--- config.mk ---
export PLATFORM = ihp-sg13g2
export DESIGN_NAME = mem_access_unit
export DESIGN_NICKNAME = d
export VERILOG_FILES = /design/src/rtl/mem_access_unit.sv
export SDC_FILE = /design/constraint.sdc
export NUM_CORES = 1
export LEC_CHECK = 0
export ABC_AREA = 1
export ABC_CLOCK_PERIOD_IN_PS = 3200
export BUFFER_PORTS_ARGS = -buffer_cell sg13g2_buf_2
export CORE_MARGIN = 20
export CORE_UTILIZATION = 44
export CTS_CLUSTER_DIAMETER = 200
export DETAILED_ROUTE_END_ITERATION = 16
export PLACE_DENSITY = 0.71
export SLEW_MARGIN = 20
export SYNTH_ARGS = -nofsm -noshare
export SYNTH_HDL_FRONTEND = slang
export SYNTH_SLANG_ARGS = --single-unit
--- constraint.sdc ---
create_clock -name clk -period 3.2 [get_ports clk]
set_input_delay 0.64 -clock clk [delete_from_list [all_inputs] [get_ports clk]]
set_output_delay 0.64 -clock clk [all_outputs]
set_load 0.01 [all_outputs]
--- src/rtl/mem_access_unit.sv ---
// mem_access_unit: load/store/push/pop sequencer in front of the 8-bit data
// memory. Each accepted request takes one ACCESS cycle (memory pins driven)
// followed by one RESP cycle (rsp_valid pulse). Stack errors skip ACCESS and
// go straight to RESP with rsp_err set. Owns the hardware stack pointer.
module mem_access_unit #(
  parameter int unsigned   AW       = 8,
  parameter int unsigned   DW       = 8,
  parameter logic [AW-1:0] SP_INIT  = 8'hFF,
  parameter logic [AW-1:0] SP_LIMIT = 8'hC0
) (
  input  logic          clk,
  input  logic          rst,
  // request channel from execute
  input  logic          req_valid,
  output logic          req_ready,
  input  logic [1:0]    req_op,
  input  logic [AW-1:0] req_addr,
  input  logic [DW-1:0] req_wdata,
  // response channel
  output logic          rsp_valid,
  output logic [DW-1:0] rsp_data,
  output logic          rsp_err,
  // status
  output logic [AW-1:0] sp,
  output logic          busy,
  // data memory pins
  output logic [AW-1:0] mem_address,
  output logic [DW-1:0] mem_in_data,
  input  logic [DW-1:0] mem_out_data,
  output logic          mem_w_en,
  output logic          mem_en
);

  typedef enum logic [1:0] {
    ST_IDLE   = 2'd0,
    ST_ACCESS = 2'd1,
    ST_RESP   = 2'd2
  } state_e;

  typedef enum logic [1:0] {
    OP_LOAD  = 2'b00,
    OP_STORE = 2'b01,
    OP_PUSH  = 2'b10,
    OP_POP   = 2'b11
  } op_e;

  // Stack is full once sp has moved one below the lowest pushable address.
  localparam logic [AW-1:0] SP_FULL = SP_LIMIT - AW'(1);

  state_e        state_q, state_d;
  op_e           op_q, op_d;
  logic [AW-1:0] eff_q, eff_d;
  logic [DW-1:0] wdata_q, wdata_d;
  logic [AW-1:0] sp_q, sp_d;
  logic [DW-1:0] rsp_data_q, rsp_data_d;
  logic          rsp_err_q, rsp_err_d;

  logic          ready_raw;
  logic          accept;
  logic          is_write_q;
  op_e           req_op_e;

  assign req_op_e   = op_e'(req_op);
  assign is_write_q = (op_q == OP_STORE) || (op_q == OP_PUSH);

  // req_ready is masked by rst directly so it stays low for the whole reset
  // pulse and rises in the first cycle after release.
  assign req_ready = ready_raw & ~rst;
  assign accept    = req_valid & req_ready;

  // State register and datapath registers.
  // NOTE: sequential state uses non-blocking assignments only, so every flop
  // samples the values computed in the previous combinational pass.
  always_ff @(posedge clk or posedge rst) begin
    if (rst) begin
      state_q    <= ST_IDLE;
      op_q       <= OP_LOAD;
      eff_q      <= '0;
      wdata_q    <= '0;
      sp_q       <= SP_INIT;
      rsp_data_q <= '0;
      rsp_err_q  <= 1'b0;
    end else begin
      state_q    <= state_d;
      op_q       <= op_d;
      eff_q      <= eff_d;
      wdata_q    <= wdata_d;
      sp_q       <= sp_d;
      rsp_data_q <= rsp_data_d;
      rsp_err_q  <= rsp_err_d;
    end
  end

  // Next-state logic and memory/handshake outputs.
  always_comb begin
    // NOTE: every variable written here gets a default first; a missing
    // default on any path would infer a latch.
    state_d     = state_q;
    op_d        = op_q;
    eff_d       = eff_q;
    wdata_d     = wdata_q;
    sp_d        = sp_q;
    rsp_data_d  = rsp_data_q;
    rsp_err_d   = rsp_err_q;
    ready_raw   = 1'b0;
    rsp_valid   = 1'b0;
    mem_en      = 1'b0;
    mem_w_en    = 1'b0;
    mem_address = '0;
    mem_in_data = '0;

    unique case (state_q)
      ST_IDLE: begin
        ready_raw = 1'b1;
        if (accept) begin
          op_d    = req_op_e;
          wdata_d = req_wdata;
          state_d = ST_ACCESS;
          unique case (req_op_e)
            OP_LOAD, OP_STORE: eff_d = req_addr;
            OP_PUSH: begin
              eff_d = sp_q;
              if (sp_q == SP_FULL) begin
                state_d    = ST_RESP;
                rsp_err_d  = 1'b1;
                rsp_data_d = '0;
              end
            end
            OP_POP: begin
              eff_d = sp_q + AW'(1);
              if (sp_q == SP_INIT) begin
                state_d    = ST_RESP;
                rsp_err_d  = 1'b1;
                rsp_data_d = '0;
              end
            end
            default: eff_d = req_addr;
          endcase
        end
      end

      ST_ACCESS: begin
        mem_en      = 1'b1;
        mem_address = eff_q;
        mem_w_en    = is_write_q;
        mem_in_data = is_write_q ? wdata_q : '0;
        rsp_err_d   = 1'b0;
        rsp_data_d  = is_write_q ? '0 : mem_out_data;
        if (op_q == OP_PUSH) sp_d = sp_q - AW'(1);
        if (op_q == OP_POP)  sp_d = sp_q + AW'(1);
        state_d = ST_RESP;
      end

      ST_RESP: begin
        rsp_valid = 1'b1;
        state_d   = ST_IDLE;
      end

      default: state_d = ST_IDLE;
    endcase
  end

  assign rsp_data = rsp_data_q;
  assign rsp_err  = rsp_err_q;
  assign sp       = sp_q;
  assign busy     = (state_q != ST_IDLE);

endmodule

==> results of run 1 <==
-- worst register-to-register path: cells and delay by family (launching register included) --
family | cells | stage delay, ns
buffers and inverters | 1 | 0.15
DFF | 1 | 0.24
and+or+nand+nor | 8 | 0.91
-- flip-flops by register name, indices dropped and copies added (netlist names) --
signal,count
sp,8
state_q,2
rsp_data,8
wdata_q,8
rsp_err,1
eff_q,8
op_q,2
-- per-stage QoR --
stage          area (um2)  instances
2_1_floorplan        3490        242
3_3_place_gp         4160        318
3_5_place_dp         4160        318
4_1_cts              4310        330
5_1_grt              4310        330
6_report             4310        330
-- logic make-up after synthesis --
group	synth area share
flip-flops	0.520
XOR/XNOR	0.0250
AND/OR/NAND/NOR	0.251
buffers and inverters	0.0801
AO/OA/AOI/OAI	0.120
multiplexers	0.00520
-- synthesized netlist by cell type, types with 5 or more instances --
cell type   n
a21oi_1    17
a221oi_1    6
a22oi_1    10
buf_1       5
dfrbpq_1   37
inv_1      39
nand2_1    44
nand3_1    18
nor2_1     34
o21ai_1     6
xnor2_1     5
-- report_power, final --
group	switching, mW	internal [mW]	total, mW
clock network	0.0980	0.106	0.204
logic	0.362	0.253	0.615
registers	0.0704	0.899	0.969
total	0.531	1.26	1.79
-- per-layer routing --
| layer | GRT usage | up-vias | routed length, um |
|---|---|---|---|
| Metal1 | - | 990 | - |
| Metal3 | 0.0979 | 26 | 3080 |
| Metal2 | 0.154 | 729 | 3970 |
| Metal4 | 0 | 0 | 75 |
| Metal5 | 0 | - | 0 |
-- layout make-up --
type                            count  area, um2  share of cell area
Timing Repair Buffer               82        715               0.166
Inverter                           42        234              0.0544
Clock inverter                      3       16.3             0.00379
Clock buffer                        9        131              0.0303
Multi-Input combinational cell    157       1400               0.324
Sequential cell                    37       1810               0.421
-- how the worst max path moves through the flow --
stage	from	endpoint	slack [ns]	depth (start not counted)
6_report	state_q[0]	mem_in_data[7]	1.44	7
5_1_grt	state_q[0]	mem_in_data[7]	1.23	7
4_1_cts	state_q[0]	mem_in_data[7]	1.38	7
3_5_place_dp	rst	wdata_q[0]	1.60	8
3_3_place_gp	rst	wdata_q[1]	1.65	8
2_1_floorplan	state_q[0]	mem_in_data[7]	1.64	7
==> results.md, run 1 <==
* Commonest non-fill, non-tap cell in the layout: buf_2
* Final Hold Fails at 0
* Area grow syn2layout at 23.4%
* Largest cells by area after synthesis: dfrbpq_1 (52%), nand2_1 (9.2%), nor2_1 (7.1%), inv_1 (6.1%), nand3_1 (4.7%)
* Capture point of the worst reg-to-reg path: rsp_data[6]
* TritonCTS clock tree: built
* Leakage power at 212 nW
* Ports at 67
* Syn_nets at 271
* PD cells at 415 nW/um2
* Endpoint type of the worst setup path: output pin
* Max-slew violation count at 0
* Initial antenna violation count at 0
* CP Data Arrival Time at 1.12 ns
* Critical path class: reg -> out
* Post-CTS Resized at 0
* Crit Path Max Fanout at 8
* Status: finished, final reports clean
* Final worst path period need at 1.76 ns
* Synth Cell Area at 3490 um2
* GRT Util Overall at 0.0614
* Quantity of hold-fixing buffers added after cts at 0
* Rel. slew slack at 0.885
* Final Hold Slack at 0.287 ns
* DRC at 0
* WHS Path Cells at 2
* Initial DRC count at 95
* R2r worst-path depth at 9
* Count of cell types in the netlist at 25
* Gr ovfl total at 0
* Maximum operating frequency at 567 MHz
* Core Area at 7380 um2
* DR vias at 1,745
* Share of cells above drive strength 1 at 0.252
* Fraction of post-synthesis cell area in the top cell type by area at 0.520
* Seq/Total Area, Yosys at 0.520
* Post-synth top area cell: dfrbpq_1
* FF+latch count, synth at 37
* Longest Clk Path Bufs at 2
* FP Rows at 22
* Clk_skew at 0.00506 ns
* Setup violators final at 0
* Insertion delay to the later sink of the worst-skew pair at 0.22 ns
* Die Wd at 129 um
* Max-cap viol count at 0
* Period Utilization, post-route at 0.551
* Main synth FF type: dfrbpq_1
* Slowest stage delay, CP at 0.19 ns
* Tot Pwr at 1.79 mW
* Worst R2R Start: sp[0]
* Launching element type of the critical path: register
* Drt pass-1 iters at 5
* N_diodes at 0
* Worst Hold Class: reg -> reg
* Most frequent cells in the layout: buf_2 (66), nand2_1 (44), inv_1 (42)
* Die Span Y at 129 um
* Filler instances at 418
* N_taps at 0
* Util after Layout at 0.583
* Post-DP HPWL at 6.02 mm
* Max-fanout violation count at 0
* PortBufs at 66
* Vias in the first global route at 1,783
* Final net count at 358
* Avg Cell Area, Syn at 14.4 um2
* Placer Congestion at 0.479
* Routed WL per cell at 21.6 um
* First-pass GRT wire length at 11.0 mm
* Synth warn at 1
* Crit-path cells: inv_1 > nor2_1 > inv_1 > nor2_1 > inv_1 > nor2b_1 > buf_2
* Pin count of the biggest net entering global routing at 9
* RSZ-0062 raised after global routing: false
* Placement Setup Slack at 1.60 ns
* Post-Syn Instances at 242
* Worst Hold Launch: rsp_data[3]
* CP top delay family: simple AND/OR/NAND/NOR gates
* Worst path buffer plus inverter count at 4
* Post-Route Setup TNS at 0 ns
* Hold path endpoint: rsp_data[3]
* Post-CTS Setup Inserts at 0
* H-tree Lvls at 3
* Clock sink count at 37
* Crit-path slowest cell: dfrbpq_1
* Clk slew on worst S/H paths at 0.04 ns
* Worst-Margin Slew at 0.289 ns
* Worst Path Required at 2.56 ns
* Clk root buf: buf_4
* Via/cell ratio at 5.29
* Detailed Route WL at 7.12 mm
* Worst reg-to-reg setup slack at 1.79 ns
* Starting Density at 0.472
* Post-route ant nets at 0
* Peak supply drop at 0.00347 V
* DIE AREA at 16,700 um2
* TritonCTS buffer count at 9
* Final WS setup at 1.44 ns
* CP most frequent cell: inv_1
Note: power is estimated with default switching activity, not from simulation.
==> run 2: changes to the inputs <==
--- a/config.mk
+++ b/config.mk
@@ -6,13 +6,13 @@
 export NUM_CORES = 1
 export LEC_CHECK = 0
 export ABC_AREA = 1
-export ABC_CLOCK_PERIOD_IN_PS = 3200
+export ABC_CLOCK_PERIOD_IN_PS = 1500
 export BUFFER_PORTS_ARGS = -buffer_cell sg13g2_buf_2
 export CORE_MARGIN = 20
 export CORE_UTILIZATION = 44
 export CTS_CLUSTER_DIAMETER = 200
 export DETAILED_ROUTE_END_ITERATION = 16
-export PLACE_DENSITY = 0.71
+export PLACE_DENSITY = 0.74
 export SLEW_MARGIN = 20
 export SYNTH_ARGS = -nofsm -noshare
 export SYNTH_HDL_FRONTEND = slang
==> constraint.sdc (replaced) <==
create_clock -name clk -period 1.5 [get_ports clk]
set_input_delay 0.3 -clock clk [delete_from_list [all_inputs] [get_ports clk]]
set_output_delay 0.3 -clock clk [all_outputs]
set_load 0.01 [all_outputs]
==> run 2 against run 1 <==
Against the previous run:
- cell count grew 0.61%
- utilization grew 0.37 points
- non-clock buffer count grew 2
- sequential share of layout area shrank 0.26 points
- setup slack lost 1.3 ns
- worst hold slack lost 0.043 ns
- routed wire length grew 5.0%
- total power grew 120%
- critical path type unchanged
- via count grew 1.8%
- largest power group unchanged
- first-iteration DRC count grew 40%
- final area grew 0.63%
- flip-flop and latch count is the same
==> results.md, run 2 (synthesis gave the netlist of run 1 again) <==
* Worst Hold Launch: mem_out_data[4]
* Endpoint type of the worst setup path: output pin
* Clk_skew at 0.00513 ns
* Post-Route Setup TNS at 0 ns
* Longest Clk Path Bufs at 2
* Tot Pwr at 3.87 mW
* TritonCTS buffer count at 9
* Die Span Y at 129 um
* Detailed Route WL at 7.48 mm
* Rel. slew slack at 0.877
* Slowest stage delay, CP at 0.20 ns
* Final WS setup at 0.163 ns
* Gr ovfl total at 0
* Worst reg-to-reg setup slack at 0.19 ns
* Period Utilization, post-route at 0.891
* Initial DRC count at 133
* Max-slew violation count at 0
* Worst Path Required at 1.20 ns
* Final net count at 360
* Worst path buffer plus inverter count at 4
* Starting Density at 0.472
* Clk root buf: buf_4
* R2r worst-path depth at 10
* PD cells at 893 nW/um2
* Crit. path cell count at 7
* Placement Setup Slack at 0.202 ns
* Final Hold Fails at 0
* Ports at 67
* Core Area at 7380 um2
* Max-cap viol count at 0
* Vias in the first global route at 1,880
* Maximum operating frequency at 748 MHz
* Via/cell ratio at 5.35
* Final worst path period need at 1.34 ns
* DIE AREA at 16,700 um2
* Setup violators final at 0
* Placer Congestion at 0.489
* Hold path endpoint: rsp_data[4]
* Clk slew on worst S/H paths at 0.04 ns
* N_taps at 0
* PortBufs at 66
* Commonest non-fill, non-tap cell in the layout: buf_2
* Critical path class: reg -> out
* Max-fanout violation count at 0
* FP Rows at 22
* Status: finished, final reports clean
* Capture point of the worst reg-to-reg path: rsp_data[3]
* DRC at 0
* Worst-Margin Slew at 0.308 ns
* Launching element type of the critical path: register
* Die Wd at 129 um
* Worst R2R Start: sp[0]
* Crit Path Max Fanout at 8
* Drt pass-1 iters at 4
* Peak supply drop at 0.00965 V
* Post-DP HPWL at 6.03 mm
* RSZ-0062 raised after global routing: false
* Most frequent cells in the layout: buf_2 (70), nand2_1 (44), inv_1 (41)
* DR vias at 1,777
* Insertion delay to the later sink of the worst-skew pair at 0.23 ns
* WHS Path Cells at 3
* H-tree Lvls at 3
* Leakage power at 208 nW
* Share of cells above drive strength 1 at 0.268
* CP top delay family: buffers and inverters
* Util after Layout at 0.587
* Post-route ant nets at 0
* Filler instances at 428
* Clock sink count at 37
* TritonCTS clock tree: built
* Crit-path slowest cell: dfrbpq_1
* Crit-path cells: inv_1 > nor2_2 > inv_1 > nor2_1 > inv_2 > nor2_1 > buf_2
* Area grow syn2layout at 24.2%
* Routed WL per cell at 22.5 um
* First-pass GRT wire length at 11.6 mm
* Pin count of the biggest net entering global routing at 9
* N_diodes at 0
* Quantity of hold-fixing buffers added after cts at 0
* Initial antenna violation count at 0
* Worst Hold Class: in -> reg
* CP Data Arrival Time at 1.04 ns
* GRT Util Overall at 0.0649
-- run 2: tightest hold or removal path: stages --
cell and delay (ns):
buf_2 0.06, nand3_1 0.04, nand2_1 0.04
-- run 2: through the flow --
stage | hold slack, ns | instances | instance area (um2)
floorplan | 0.269 | 242 | 3490
global placement | 0.274 | 319 | 4170
detailed placement | 0.280 | 319 | 4170
CTS | 0.235 | 331 | 4320
global route | 0.228 | 332 | 4330
finish | 0.244 | 332 | 4330
-- run 2: cell type report --
class	count	area [um2]	share of cell area
flip-flops and latches	37	1810	0.418
multi-input cells	157	1400	0.323
repair buffers	84	737	0.170
inverters	42	236	0.0544
clock buffers	9	131	0.0302
clock inverters	3	16.3	0.00377
-- run 2: layer usage --
metal	wire (um)	global-route usage	vias up	share of wire
Metal2	4220	0.160	772	0.56
Metal4	45	0	0	0.0060
Metal5	0	0	-	0
Metal1	-	-	991	-
Metal3	3210	0.106	14	0.43
-- run 2: power breakdown --
part	switching, mW	total (mW)	internal, mW
Clock	0.232	0.458	0.226
Combinational	0.798	1.34	0.547
Sequential	0.149	2.07	1.92
Total	1.18	3.87	2.69
-- run 2: how the worst max path moves through the flow --
stage	startpoint	endpoint	slack (ns)
6_report	state_q[0]	mem_in_data[0]	0.16
5_1_grt	sp[0]	rsp_data[1]	0.02
4_1_cts	state_q[0]	mem_in_data[3]	0.1
3_5_place_dp	sp[0]	rsp_data[3]	0.20
3_3_place_gp	sp[0]	rsp_data[7]	0.23
2_1_floorplan	state_q[0]	mem_in_data[7]	0.28
-- run 2: timing repair --
action / in CTS / in global routing
setup buffers: 0 / 1
endpoints found under the setup margin: 3 / 13
pin swaps: 0 / 1
gates resized for setup: 1 / 1
==> run 3: changes to the inputs <==
--- a/config.mk
+++ b/config.mk
@@ -5,14 +5,15 @@
 export SDC_FILE = /design/constraint.sdc
 export NUM_CORES = 1
 export LEC_CHECK = 0
-export ABC_AREA = 1
+export ABC_AREA = 0
 export ABC_CLOCK_PERIOD_IN_PS = 1500
 export BUFFER_PORTS_ARGS = -buffer_cell sg13g2_buf_2
 export CORE_MARGIN = 20
 export CORE_UTILIZATION = 44
 export CTS_CLUSTER_DIAMETER = 200
 export DETAILED_ROUTE_END_ITERATION = 16
-export PLACE_DENSITY = 0.74
+export PLACE_DENSITY = 0.73
+export SKIP_CTS_REPAIR_TIMING = 1
 export SLEW_MARGIN = 20
 export SYNTH_ARGS = -nofsm -noshare
 export SYNTH_HDL_FRONTEND = slang
==> run 3 against run 2 <==
Against the previous run:
- first-iteration DRC count is 28% lower
- synthesized area rose by 3.5%
- clock skew about the same
- non-clock buffer count is 4 higher
- largest cell class unchanged
- highest routed layer unchanged
==> results.md, run 3 <==
* Status: finished, final reports clean
* Maximum operating frequency at 733 MHz
* Post-route ant nets at 0
* Vias in the first global route at 1,855
* Starting Density at 0.460
* Insertion delay to the later sink of the worst-skew pair at 0.22 ns
* PortBufs at 66
* Share of cells above drive strength 1 at 0.261
* Clk root buf: buf_4
* Comb power frac at 0.277
* Final worst path period need at 1.36 ns
* Largest cells by area after synthesis: dfrbpq_1 (50%), mux2_1 (5.5%), o21ai_1 (5.5%), and2_1 (5.0%), xnor2_1 (4.4%)
* DR vias at 1,764
* First-pass GRT wire length at 11.7 mm
* Endpoint type of the worst setup path: output pin
* DRC at 0
* Crit-path cells: xor2_1 > and2_1 > buf_2 > and2_1 > buf_2
* Avg Cell Area, Syn at 16.6 um2
* Power share of the clock group at 0.128
* Rel. slew slack at 0.889
* DIE AREA at 17,100 um2
* Most numerous cell in the Yosys netlist: dfrbpq_1
* Filler instances at 452
* GRT Util Overall at 0.0618
* Synth top cells by count: dfrbpq_1 (37), o21ai_1 (22), and2_1 (20), nand2_1 (18), inv_1 (16)
* Via/cell ratio at 5.76
* Launching element type of the critical path: register
* PD cells at 788 nW/um2
* Fraction of post-synthesis cell area in the top cell type by area at 0.502
* Count of cell types in the netlist at 27
* FF+latch count, synth at 37
* Post-synth top area cell: dfrbpq_1
* Synth Cell Area at 3610 um2
* Initial antenna violation count at 0
* Area grow syn2layout at 21.6%
* Ports at 67
* Worst Hold Class: in -> reg
* Slowest stage delay, CP at 0.22 ns
* CP Data Arrival Time at 1.06 ns
* Detailed Route WL at 7.43 mm
* Register area at 1810 um2
* Worst-Margin Slew at 0.279 ns
* Post-Syn Instances at 217
* Switch share at 0.265
* Placer Congestion at 0.545
* Clock sink count at 37
* Clk_skew at 0.00466 ns
* Post-DP HPWL at 6.08 mm
* Switching power at 0.918 mW
* Crit-path slowest cell: dfrbpq_1
* Drt pass-1 iters at 4
* Uppermost routed layer: Metal4
* Final WS setup at 0.136 ns
* Final net count at 334
* Routed Metal3 length at 3.11 mm
* H-tree Lvls at 3
* Seq/Total Area, Yosys at 0.502
* TritonCTS buffer count at 9
* Most frequent cells in the layout: buf_2 (68), dfrbpq_1 (37), o21ai_1 (22)
* Longest Clk Path Bufs at 2
* Die Wd at 131 um
* RSZ-0062 raised after global routing: false
* Int Pwr at 2.54 mW
* N_taps at 0
* Die Span Y at 131 um
* Peak supply drop at 0.00890 V
* FP Rows at 23
* Max-cap viol count at 0
* Max-slew violation count at 0
* TritonCTS clock tree: built
* Worst reg-to-reg setup slack at 0.31 ns
* Routed WL per cell at 24.3 um
* Clk slew on worst S/H paths at 0.04 ns
* Metal4 wire length at 161 um
* Seq pwr share at 0.595
* Pin count of the biggest net entering global routing at 9
* N_diodes at 0
* Gr ovfl total at 0
* Syn_nets at 246
* Worst Path Required at 1.20 ns
* Final Hold Fails at 0
* Initial DRC count at 96
* Commonest non-fill, non-tap cell in the layout: buf_2
* Critical path class: reg -> out
* Max-fanout violation count at 0
* Placement Setup Slack at 0.269 ns
* Leakage power at 236 nW
* Period Utilization, post-route at 0.910
* Routed Metal2 length at 4.16 mm
* Synth warn at 1
* Main synth FF type: dfrbpq_1
* Setup violators final at 0
* Core Area at 7850 um2
* Footprint of the multi-input gates at 1580 um2
* Crit Path Max Fanout at 6
* Post-Route Setup TNS at 0 ns
## run 3: changes by cell type in the layout (fill, tap and decap cells not counted), sizes merged, moves of 9 or more
| cell | previous run | this run |
|---|---|---|
| nand3 | 18 | 7 |
| nor2 | 35 | 8 |
| and2 | 1 | 20 |
| inv | 45 | 19 |
| mux2 | 1 | 11 |
| a21oi | 17 | 8 |
| nand2 | 47 | 18 |
| o21ai | 6 | 22 |
## run 3: metal layers
| layer | up-vias | GRT usage |
|---|---|---|
| Metal5 | - | 0 |
| Metal4 | 0 | 0 |
| Metal3 | 34 | 0.0889 |
| Metal2 | 771 | 0.169 |
| Metal1 | 959 | - |
## run 3: kinds of logic (layout without fill, tap and decap cells)
group / Yosys count / count (layout) / synth area share
AO/OA/AOI/OAI: 42 / 42 / 0.111
AND/OR/NAND/NOR: 88 / 88 / 0.222
XOR/XNOR: 12 / 12 / 0.0482
multiplexers: 11 / 11 / 0.0553
flip-flops: 37 / 37 / 0.502
buffers and inverters: 27 / 116 / 0.0608
## run 3: worst paths after layout
path	startpoint	to	depth (start not counted)
min	req_wdata[5]	wdata_q[5]	2
max in group asynchronous	rst	rsp_data[6]	3
max reg2reg	sp[1]	rsp_data[3]	4
min in group asynchronous	rst	op_q[0]	2
max	op_q[1]	mem_in_data[1]	5
min reg2reg	eff_q[1]	eff_q[1]	2
## run 3: area by class of cell
| cell class | instances | area share |
|---|---|---|
| flip-flops and latches | 37 | 0.413 |
| multi-input cells | 153 | 0.360 |
| repair buffers | 88 | 0.174 |
| clock buffers | 9 | 0.0298 |
| inverters | 16 | 0.0198 |
| clock inverters | 3 | 0.00372 |
## run 3: power groups by stage
stage               sequential, mW  clock, mW  combinational (mW)
global placement              2.07          0               0.943
CTS                           2.07      0.461               0.970
finish                        2.06      0.445               0.957
detailed placement            2.08          0               0.969
floorplan                     2.04          0               0.649
global route                  2.10      0.501                1.07
## run 3: critical path: cells and delay by family, from the launching register on
| family | cells | cell delay (ns) |
|---|---|---|
| flops | 1 | 0.22 |
| buf+inv | 2 | 0.20 |
| xor+xnor | 1 | 0.16 |
| simple gates | 2 | 0.26 |
## run 3: metrics by stage
step	hold WS, ns	power, mW	instances	cell area (um2)	util
floorplan	0.262	2.69	217	3610	-
global placement	0.270	3.01	294	4240	0.540
detailed placement	0.277	3.05	294	4240	0.540
CTS	0.256	3.50	306	4390	0.559
global route	0.247	3.67	306	4390	0.560
finish	0.266	3.46	306	4390	0.560
